### src/rtl/bit_serializer_if.sv
// Handshake and serial-stream bundle between the upstream word source and bit_serializer.
// The slave side is the serializer; the master side is whatever feeds it and consumes the stream.
interface bit_serializer_if #(
    parameter int WIDTH = 8
);
    logic [WIDTH-1:0] in_data;
    logic             in_valid;
    logic             in_ready;
    logic             ser_out;
    logic             ser_valid;
    logic             busy;
    logic             word_done;

    modport slave (
        input  in_data,
        input  in_valid,
        output in_ready,
        output ser_out,
        output ser_valid,
        output busy,
        output word_done
    );

    modport master (
        output in_data,
        output in_valid,
        input  in_ready,
        input  ser_out,
        input  ser_valid,
        input  busy,
        input  word_done
    );
endinterface

### src/rtl/bit_serializer.sv
// Parallel-in, serial-out word serializer with a valid/ready input handshake.
// Emits words as a gap-free bit stream and holds IDLE_BIT between words.
module bit_serializer #(
    parameter int WIDTH     = 8,
    parameter bit MSB_FIRST = 1'b1,
    parameter bit IDLE_BIT  = 1'b1
) (
    input  logic            clk,
    input  logic            rst,
    bit_serializer_if.slave bus
);
    localparam int CNT_W = $clog2(WIDTH);
    localparam logic [CNT_W-1:0] CNT_LAST = CNT_W'(WIDTH - 1);
    localparam logic [CNT_W-1:0] CNT_PENULT = CNT_W'(WIDTH - 2);

    typedef enum logic {
        IDLE  = 1'b0,
        SHIFT = 1'b1
    } state_t;

    state_t           state, state_next;
    logic [CNT_W-1:0] cnt, cnt_next;
    logic [WIDTH-1:0] shreg, shreg_next;
    logic             ser_out_r, ser_out_next;
    logic             ser_valid_r, ser_valid_next;
    logic             word_done_r, word_done_next;
    logic             last_bit;
    logic             ready;
    logic             accept;

    function automatic logic first_bit(input logic [WIDTH-1:0] w);
        return MSB_FIRST ? w[WIDTH-1] : w[0];
    endfunction

    // Bit that becomes current after one shift of the held word.
    function automatic logic next_bit(input logic [WIDTH-1:0] w);
        return MSB_FIRST ? w[WIDTH-2] : w[1];
    endfunction

    function automatic logic [WIDTH-1:0] shift_word(input logic [WIDTH-1:0] w);
        return MSB_FIRST ? {w[WIDTH-2:0], 1'b0} : {1'b0, w[WIDTH-1:1]};
    endfunction

    assign last_bit = (state == SHIFT) && (cnt == CNT_LAST);
    assign ready    = !rst && ((state == IDLE) || last_bit);
    assign accept   = bus.in_valid && ready;

    always_ff @(posedge clk) begin
        if (rst) begin
            state       <= IDLE;
            cnt         <= '0;
            shreg       <= '0;
            ser_out_r   <= IDLE_BIT;
            ser_valid_r <= 1'b0;
            word_done_r <= 1'b0;
        end else begin
            state       <= state_next;
            cnt         <= cnt_next;
            shreg       <= shreg_next;
            ser_out_r   <= ser_out_next;
            ser_valid_r <= ser_valid_next;
            word_done_r <= word_done_next;
        end
    end

    always_comb begin
        state_next = state;
        case (state)
            IDLE:    if (accept) state_next = SHIFT;
            SHIFT:   if (last_bit && !accept) state_next = IDLE;
            default: state_next = IDLE;
        endcase
    end

    // cnt always names the bit index currently on ser_out.
    always_comb begin
        cnt_next       = '0;
        shreg_next     = shreg;
        ser_out_next   = IDLE_BIT;
        ser_valid_next = 1'b0;
        word_done_next = 1'b0;
        if (accept) begin
            shreg_next     = bus.in_data;
            ser_out_next   = first_bit(bus.in_data);
            ser_valid_next = 1'b1;
        end else if (state == SHIFT && !last_bit) begin
            cnt_next       = cnt + CNT_W'(1);
            shreg_next     = shift_word(shreg);
            ser_out_next   = next_bit(shreg);
            ser_valid_next = 1'b1;
            word_done_next = (cnt == CNT_PENULT);
        end
    end

    assign bus.in_ready  = ready;
    assign bus.ser_out   = ser_out_r;
    assign bus.ser_valid = ser_valid_r;
    assign bus.busy      = ser_valid_r;
    assign bus.word_done = word_done_r;
endmodule

### src/flat_wrapper.sv
// flat-port wrapper written by rule: the top's interface ports become plain ports
module bit_serializer_flat 
#(
    parameter int WIDTH     = 8,
    parameter bit MSB_FIRST = 1'b1,
    parameter bit IDLE_BIT  = 1'b1
)
  (clk, rst, bus_in_data, bus_in_valid, bus_in_ready, bus_ser_out, bus_ser_valid, bus_busy, bus_word_done);
  bit_serializer_if #(.WIDTH(WIDTH)) bus_i ();
  input  logic clk;
  input  logic rst;
  input wire logic [$bits(bus_i.in_data)-1:0] bus_in_data;
  input wire logic [$bits(bus_i.in_valid)-1:0] bus_in_valid;
  output wire logic [$bits(bus_i.in_ready)-1:0] bus_in_ready;
  output wire logic [$bits(bus_i.ser_out)-1:0] bus_ser_out;
  output wire logic [$bits(bus_i.ser_valid)-1:0] bus_ser_valid;
  output wire logic [$bits(bus_i.busy)-1:0] bus_busy;
  output wire logic [$bits(bus_i.word_done)-1:0] bus_word_done;
  assign bus_i.in_data = bus_in_data;
  assign bus_i.in_valid = bus_in_valid;
  assign bus_in_ready = bus_i.in_ready;
  assign bus_ser_out = bus_i.ser_out;
  assign bus_ser_valid = bus_i.ser_valid;
  assign bus_busy = bus_i.busy;
  assign bus_word_done = bus_i.word_done;
  bit_serializer #(.WIDTH(WIDTH), .MSB_FIRST(MSB_FIRST), .IDLE_BIT(IDLE_BIT)) u_core (.clk(clk), .rst(rst), .bus(bus_i));
endmodule
### config.mk
export PLATFORM = asap7
export DESIGN_NAME = bit_serializer_flat
export DESIGN_NICKNAME = d
export VERILOG_FILES = /design/src/rtl/bit_serializer_if.sv /design/src/rtl/bit_serializer.sv /design/src/flat_wrapper.sv
export SDC_FILE = /design/constraint.sdc
export NUM_CORES = 1
export LEC_CHECK = 0
export BUFFER_PORTS_ARGS = -buffer_cell BUFx4_ASAP7_75t_R
export CORE_MARGIN = 2
export CORE_UTILIZATION = 54
export CORNER = BC
export CTS_CLUSTER_SIZE = 10
export DETAILED_ROUTE_END_ITERATION = 7
export GPL_ROUTABILITY_DRIVEN = 0
export PLACE_DENSITY = 0.78
export SETUP_SLACK_MARGIN = 20.0
export SLEW_MARGIN = 25
export SYNTH_ARGS = -nofsm -noshare
export SYNTH_HDL_FRONTEND = slang
export SYNTH_SLANG_ARGS = --single-unit
### constraint.sdc
# times in ps, capacitances in fF
create_clock -name clk -period 355 [get_ports clk]
set_clock_uncertainty 10 [all_clocks]
set_input_delay 17.75 -clock clk [delete_from_list [all_inputs] [get_ports clk]]
set_output_delay 17.75 -clock clk [all_outputs]
set_load 0.5 [all_outputs]
==> results.toml, run 1 <==
[clock_network]
cts_tree = "built"
clk_pin_slew_ps = 18
htree_levels = 1
cts_sinks = 13
clock_latency_ps = 31
post_cts_resized = 0
clockRootBuffer = "BUFx2"
clk_path_buf_depth = 2
numCtsBuffers = 3
postCtsSetupBuffers = 0
cts-hold-fix-buffers = 2

[run]
maxCapViolations = 0

[synthesis]
synth_ff_type = "DFFHQNx1"
syn_inst = 66
yosys.area.top_type = "DFFHQNx1"
async_reset_ff_share_pct = 0
synth-seq-cells = 13
ys_top_cells_by_area = "DFFHQNx1 (43%), AO221x1 (10%), OA211x2 (8.0%)"
ys_types = 18
syn_avg_cell_area_um2 = 0.132
synthTopCellsByCount = "DFFHQNx1 (13), INVx1 (13), NOR2x1 (7)"
syn_nets = 77
ys_seq_area_share_pct = 43.5
yosysWarnings = 1
synth_top_area_share_pct = 43.5
syn_area_um2 = 8.72

[timing]
fin_crit_ps = 216
timing.hold.ws_ps = 7.05
finalSetupViolCount = 0
fmax_mhz = 4620
maxSlewViolCount = 0
tightest_slew_ps = 51.6
finalCritPeriodShare_pct = 61.0
slew_headroom_pct = 83.9
rsz0062_at_grt = "false"
fin_tns_setup_ps = 0
hold_viol_final = 0

[power_and_ir_drop]
p_comb_share_pct = 18.0
clkPwrFrac_pct = 28.7
ir_worst_vdd_mv = 2.00
swShare_pct = 24.7
powerDensity_nw_per_um2 = 10400
p_switching_mw = 0.0285
p_int_mw = 0.0868
leakage_nw = 6.03
seq_power_share_pct = 53.3

[worst_setup_path]
slowest_delay_ps = 48
crit_type = "flop to output pin"
worstPathMaxFanout = 10
critPathArrivalTime_ps = 189
cp_slowest_cell = "DFFHQNx1"
r2r_slack_ps = 191
required_ps = 327
crit_chain = "OR3x1, NAND2x2, AND2x2, BUFx4"
start_kind = "flop"
worstSetupEndpointType = "output pin"

[routing]
routed_wl_um = 147
drt_first_pass_iters = 3
drc = 0
wl_m2_um = 57
ant_nets = 0
vias_per_cell = 5.51
m3_length_um = 63
drtIter0Drc = 31
wire_per_inst_um = 1.32
via_count = 612
wl_m4_um = 16

[grt]
gr-usage-all-layers_pct = 2.86
grt-ovfl-total = 0
first_global_vias = 579
grt_first_pass_wirelength_um = 240
grt_max_degree = 16

[floorplanning]
num_rows = 14
initial_utilization_pct = 58.5
num_io_pins = 16
coreArea_um2 = 14.9
die_width_um = 8.02
dieArea_um2 = 64.3
die_h_um = 8.02

[hold_path]
hp-class = "primary input to flop"

[placement]
port_buffers = 15
place_hpwl_um = 118

[layout]
multi_input_area_um2 = 3.83
nets = 95
syn2layout_area_growth_pct = 26.8
drive_gt1_share_pct = 42.2
ff_latch_area_um2 = 3.79
n_fill_cell = 75
antennaDiodeCount = 0

[outcome]
status = "finished clean"
==> layer usage <==
layer  share of wire (%)  up-vias  global-route usage [%]
M5                   6.8        0                    1.76
M2                    39      310                    5.58
M7                     0        -                       0
M4                    11       13                    1.98
M1                     -      254                       -
M6                     0        0                       0
M3                    43       35                    4.84
==> stage by stage <==
step | cells | power, mW | worst slack [ps] | cell area [µm²] | util (%)
finish | 111 | 0.115 | 139 | 11.1 | 74.2
global route | 111 | 0.118 | 132 | 11.1 | 74.2
CTS | 111 | 0.115 | 140 | 11.1 | 74.2
detailed placement | 105 | 0.0838 | 175 | 10.6 | 71.2
global placement | 105 | 0.0837 | 177 | 10.6 | 71.2
floorplan | 66 | 0.0774 | 207 | 8.72 | -
==> logic make-up after synthesis <==
family          count (synthesis)  share of synthesized area [%]
compound gates                 16                           23.1
simple gates                   18                           19.1
flops                          13                           43.5
buf+inv                        18                           12.5
xor+xnor                        1                           1.84
==> critical path, delay by kind of cell (launching register included) <==
family | cells | cell delay [ps]
buf+inv | 1 | 17
flops | 1 | 48
simple gates | 3 | 92
==> state kept, by name, indices dropped and copies added, names as in the netlist <==
register / flops
u_core.shreg: 7
u_core.cnt: 3
u_core.bus.ser_out: 1
u_core.bus.word_done: 1
u_core.state: 1
==> path summary, 6_finish.rpt <==
kind,start,to,cells after the start
worst max-delay path,u_core.cnt[0],bus_in_ready,4
worst min-delay path,bus_in_valid,u_core.state,3
worst max register to register,u_core.cnt[0],u_core.shreg[1],3
worst min register to register,u_core.cnt[2],u_core.bus.word_done,2
==> power groups by stage <==
stage	Sequential (mW)	Clock, mW	Combinational (mW)
floorplan	0.0631	0	0.0143
global placement	0.0633	0	0.0205
detailed placement	0.0634	0	0.0204
CTS	0.0615	0.0331	0.0209
global route	0.0615	0.0351	0.0216
finish	0.0615	0.0331	0.0208
==> cell type report <==
cell class              count  area share, %
inverters                  14           5.80
multi-input cells          35           34.7
clock buffers               4           2.64
repair buffers             17           15.2
well taps                  28           7.39
flip-flops and latches     13           34.3
==> placed cells by master, fill, tap and decap left out, drive strengths merged, types with 2 or more instances in the layout <==
| master | instances |
|---|---|
| BUF | 21 |
| INV | 14 |
| DFFHQN | 13 |
| NOR2 | 7 |
| AO221 | 6 |
| OA211 | 6 |
| AND2 | 4 |
| AND3 | 4 |
| AOI21 | 2 |
No activity file was read; power rests on OpenSTA's default activity.
==> inputs of run 2 (changes only) <==
- CORE_UTILIZATION: 54 -> 51
- PLACE_DENSITY: 0.78 -> 0.74
- clock period: 355 -> 210 ps (I/O delays scaled with it)
==> results.toml, run 2 (same netlist as run 1, synthesis figures left out) <==
[worst_setup_path]
cp_slowest_cell = "DFFHQNx1"
r2r_slack_ps = 55
crit_chain = "OR3x2, NAND2x2, AND2x2, BUFx4"
worstSetupEndpointType = "output pin"
crit_buf_inv = 1
critPathArrivalTime_ps = 163
required_ps = 190
crit_type = "flop to output pin"
start_kind = "flop"
slowest_delay_ps = 45
worstPathMaxFanout = 10
crit_family = "simple AND/OR/NAND/NOR gates"

[timing]
finalCritPeriodShare_pct = 87.6
slew_headroom_pct = 86.7
tightest_slew_ps = 42.7
fin_crit_ps = 184
finalSetupViolCount = 0
rsz0062_at_grt = "false"
fmax_mhz = 5440
fin_tns_setup_ps = 0
maxSlewViolCount = 0
hold_viol_final = 0

[placement]
placedCellCount = 105
place_hpwl_um = 117
port_buffers = 15

[grt]
busiest_layer = "M2"
first_global_vias = 615
grt_max_degree = 16
gr-usage-all-layers_pct = 3.14
grt_first_pass_wirelength_um = 268
use_m2_pct = 6.32
grt-ovfl-total = 0
grt_use_m4_pct = 1.90
grt_use_m3_pct = 5.30

[clock_network]
clk_path_buf_depth = 2
clock_latency_ps = 30
numCtsBuffers = 3
clk_pin_slew_ps = 18
htree_levels = 1
cts_sinks = 13
clockRootBuffer = "BUFx2"
cts_tree = "built"

[routing]
vias_per_cell = 5.38
via_count = 619
wl_m2_um = 59
m3_length_um = 69
drt_first_pass_iters = 2
drtIter0Drc = 47
wl_m4_um = 16
routed_wl_um = 157
drc = 0
ant_nets = 0
wire_per_inst_um = 1.37

[layout]
final_cell_mix = "BUFx4 (15), INVx1 (13), DFFHQNx1 (13)"
nets = 99
syn2layout_area_growth_pct = 30.8
drive_gt1_share_pct = 46.0
largest_reg_flops = 7
antennaDiodeCount = 0
layout_commonest_cell = "BUFx4"
top_register = "u_core.shreg"
utilization_pct = 74.5
n_fill_cell = 90
final_cells = 115
reg_top3 = "u_core.shreg (7), u_core.cnt (3)"

[floorplanning]
die_width_um = 8.13
die_h_um = 8.13
dieArea_um2 = 66.2
num_io_pins = 16
num_rows = 14
coreArea_um2 = 15.3
initial_utilization_pct = 57.0

[power_and_ir_drop]
ir_worst_vdd_mv = 3.70
powerDensity_nw_per_um2 = 17200
clkPwrFrac_pct = 28.3
p_int_mw = 0.148
leakage_nw = 6.54
swShare_pct = 24.7
p_switching_mw = 0.0484
seq_power_share_pct = 52.7
p_comb_share_pct = 19.0

[run]
maxCapViolations = 0

[hold_path]
hp-class = "primary input to flop"

[outcome]
status = "finished clean"
## run 2: cell types whose count changed in the layout (fill, tap and decap cells not counted), sizes merged
| cell | previous run | this run |
|---|---|---|
| BUF | 21 | 25 |
## run 2: repair_timing
| action | CTS | global route |
|---|---|---|
| setup buffers | 3 | 0 |
| hold buffers | 3 | 0 |
| gates resized for setup | 1 | 0 |
| endpoints found under the hold margin | 4 | 0 |
| endpoints found under the setup margin | 1 | 0 |
## run 2: power by group through the flow
| stage | sequential [mW] | clock (mW) | combinational, mW |
|---|---|---|---|
| 3_3_place_gp | 0.107 | 0 | 0.0347 |
| 4_1_cts | 0.103 | 0.0556 | 0.0374 |
| 5_1_grt | 0.104 | 0.0590 | 0.0390 |
| 2_1_floorplan | 0.107 | 0 | 0.0241 |
| 3_5_place_dp | 0.107 | 0 | 0.0346 |
| 6_report | 0.103 | 0.0556 | 0.0373 |
## run 2: per-layer routing
layer,part of all wire [%],vias to the layer above
M5,7.0,0
M7,0,-
M4,10,11
M6,0,0
M2,38,312
M3,44,34
M1,-,262
## run 2: layout make-up
cell class	instances	area, µm²	share of cell area [%]
multi-input combinational	35	3.85	33.8
sequential	13	3.79	33.2
timing repair buffer	21	2.01	17.6
tap	28	0.816	7.16
inverter	14	0.642	5.63
clock buffer	4	0.292	2.56
## run 2: per-stage QoR
step | setup WS, ps | power [mW] | area (µm²) | hold WS [ps]
finish | 26.0 | 0.196 | 11.4 | 3.87
global route | 22.1 | 0.202 | 11.4 | 4.85
CTS | 26.8 | 0.196 | 11.4 | 3.98
detailed placement | 38.0 | 0.142 | 10.6 | 13.5
global placement | 39.1 | 0.142 | 10.6 | 13.8
floorplan | 62.3 | 0.131 | 8.72 | -4.77
## run 2: final timing paths
check / end / start / cells after the start
setup reg to reg: u_core.shreg[2] / u_core.cnt[2] / 4
hold reg to reg: u_core.bus.word_done / u_core.cnt[2] / 2
hold / removal: u_core.bus.ser_out / bus_in_data[7] / 4
setup / recovery: bus_in_ready / u_core.cnt[2] / 4
## run 2: worst register-to-register path, stage by stage, from the launching register on
cell      delay, ps
DFFHQNx1         45
OR3x2            32
BUFx3            20
AO221x1          21
OA211x2          26
==> inputs of run 3 (changes only) <==
- CORE_MARGIN: 2 -> 1.2
- clock period: 210 -> 195 ps (I/O delays scaled with it)
==> results.toml, run 3 (same netlist as run 1, synthesis figures left out) <==
[outcome]
status = "finished clean"

[routing]
drc = 0
vias_per_cell = 5.28
drtIter0Drc = 22
wire_per_inst_um = 1.22
via_count = 618
drt_first_pass_iters = 3
routed_wl_um = 143
ant_nets = 0

[clock_network]
cts_tree = "built"
clock_latency_ps = 31
clk_path_buf_depth = 2
cts_sinks = 13
clk_pin_slew_ps = 18
numCtsBuffers = 3
htree_levels = 1
clockRootBuffer = "BUFx2"

[layout]
nets = 101
antennaDiodeCount = 0
largest_reg_flops = 7
utilization_pct = 76.7
drive_gt1_share_pct = 47.2
top_register = "u_core.shreg"
reg_top3 = "u_core.shreg (7), u_core.cnt (3)"
syn2layout_area_growth_pct = 34.6
final_cell_mix = "BUFx4 (15), INVx1 (13), DFFHQNx1 (13)"
n_fill_cell = 78
layout_commonest_cell = "BUFx4"

[grt]
grt-ovfl-total = 0
grt_max_degree = 16
grt_first_pass_wirelength_um = 250
gr-usage-all-layers_pct = 4.73
first_global_vias = 644

[worst_setup_path]
r2r_slack_ps = 49
reg2regPathDepth = 4
cp-startpoint = "u_core.cnt[1]"
critPathArrivalTime_ps = 143
crit_type = "flop to output pin"
worstPathMaxFanout = 2
worstSetupEndpointType = "output pin"
r2r-start = "u_core.cnt[1]"
start_kind = "flop"
r2r_end = "u_core.shreg[6]"
required_ps = 175

[floorplanning]
die_width_um = 6.53
dieArea_um2 = 42.7
num_rows = 14
die_h_um = 6.53
num_io_pins = 16
coreArea_um2 = 15.3
initial_utilization_pct = 57.0

[timing]
fin_crit_ps = 163
tightest_slew_ps = 42.2
fin_tns_setup_ps = 0
rsz0062_at_grt = "false"
hold_viol_final = 0
slew_headroom_pct = 86.8
maxSlewViolCount = 0
finalSetupViolCount = 0
fmax_mhz = 6140
finalCritPeriodShare_pct = 83.5

[hold_path]
hold_start = "bus_in_data[7]"
holdPathEnd = "u_core.bus.ser_out"
hp-class = "primary input to flop"
worstHoldPathCells = 4

[run]
maxCapViolations = 0

[power_and_ir_drop]
leakage_nw = 6.98
ir_worst_vdd_mv = 6.21
powerDensity_nw_per_um2 = 20500

[placement]
port_buffers = 15
place_hpwl_um = 108
run 3: final cells by class:
class / instances / area [µm²] / share of cell area (%)
repair buffers: 23 / 2.19 / 18.6
flip-flops and latches: 13 / 3.79 / 32.3
inverters: 14 / 0.642 / 5.47
clock buffers: 4 / 0.452 / 3.85
multi-input cells: 35 / 3.85 / 32.8
well taps: 28 / 0.816 / 6.96
run 3: layer usage:
metal	GRT usage, %	wire, µm	vias up
M1	-	-	266
M7	0	0	-
M4	3.60	18	10
M2	8.38	48	309
M5	1.54	5	0
M3	9.58	70	33
M6	0	0	0
run 3: critical path, cell delays in order, from the launching register on:
cell and delay (ps):
DFFHQNx1 40, OR3x2 29, NAND2x2 11, AND2x2 15
BUFx4 16
run 3: where the power goes:
group / switching [mW] / total [mW] / internal [mW]
Clock: 0.0342 / 0.0893 / 0.0551
Combinational: 0.0156 / 0.0407 / 0.0251
Sequential: 0.00400 / 0.111 / 0.107
run 3: worst max-delay path by stage:
stage / end / slack [ps] / depth (start not counted)
finish: bus_in_ready / 32 / 4
detailed placement: bus_in_ready / 23 / 4
CTS: bus_in_ready / 31 / 4
global placement: bus_in_ready / 24 / 4
global route: bus_in_ready / 27 / 4
floorplan: u_core.shreg[1] / 47 / 4
run 3: repair_timing:
item / 4_1_cts / 5_1_grt
gates resized for setup: 1 / 0
endpoints found under the hold margin: 4 / 0
setup buffers: 5 / 0
endpoints found under the setup margin: 1 / 0
hold buffers: 3 / 0
run 3: stage by stage:
step	total power, mW	hold slack [ps]	cell area, µm²	instances	worst slack (ps)
after CTS	0.242	2.18	11.7	117	30.8
final	0.241	2.43	11.7	117	32.1
after global placement	0.152	12.5	10.6	105	24.5
after floorplan	0.141	-5.52	8.72	66	47.3
after global routing	0.248	1.48	11.7	117	26.9
after detailed placement	0.153	12.6	10.6	105	22.7
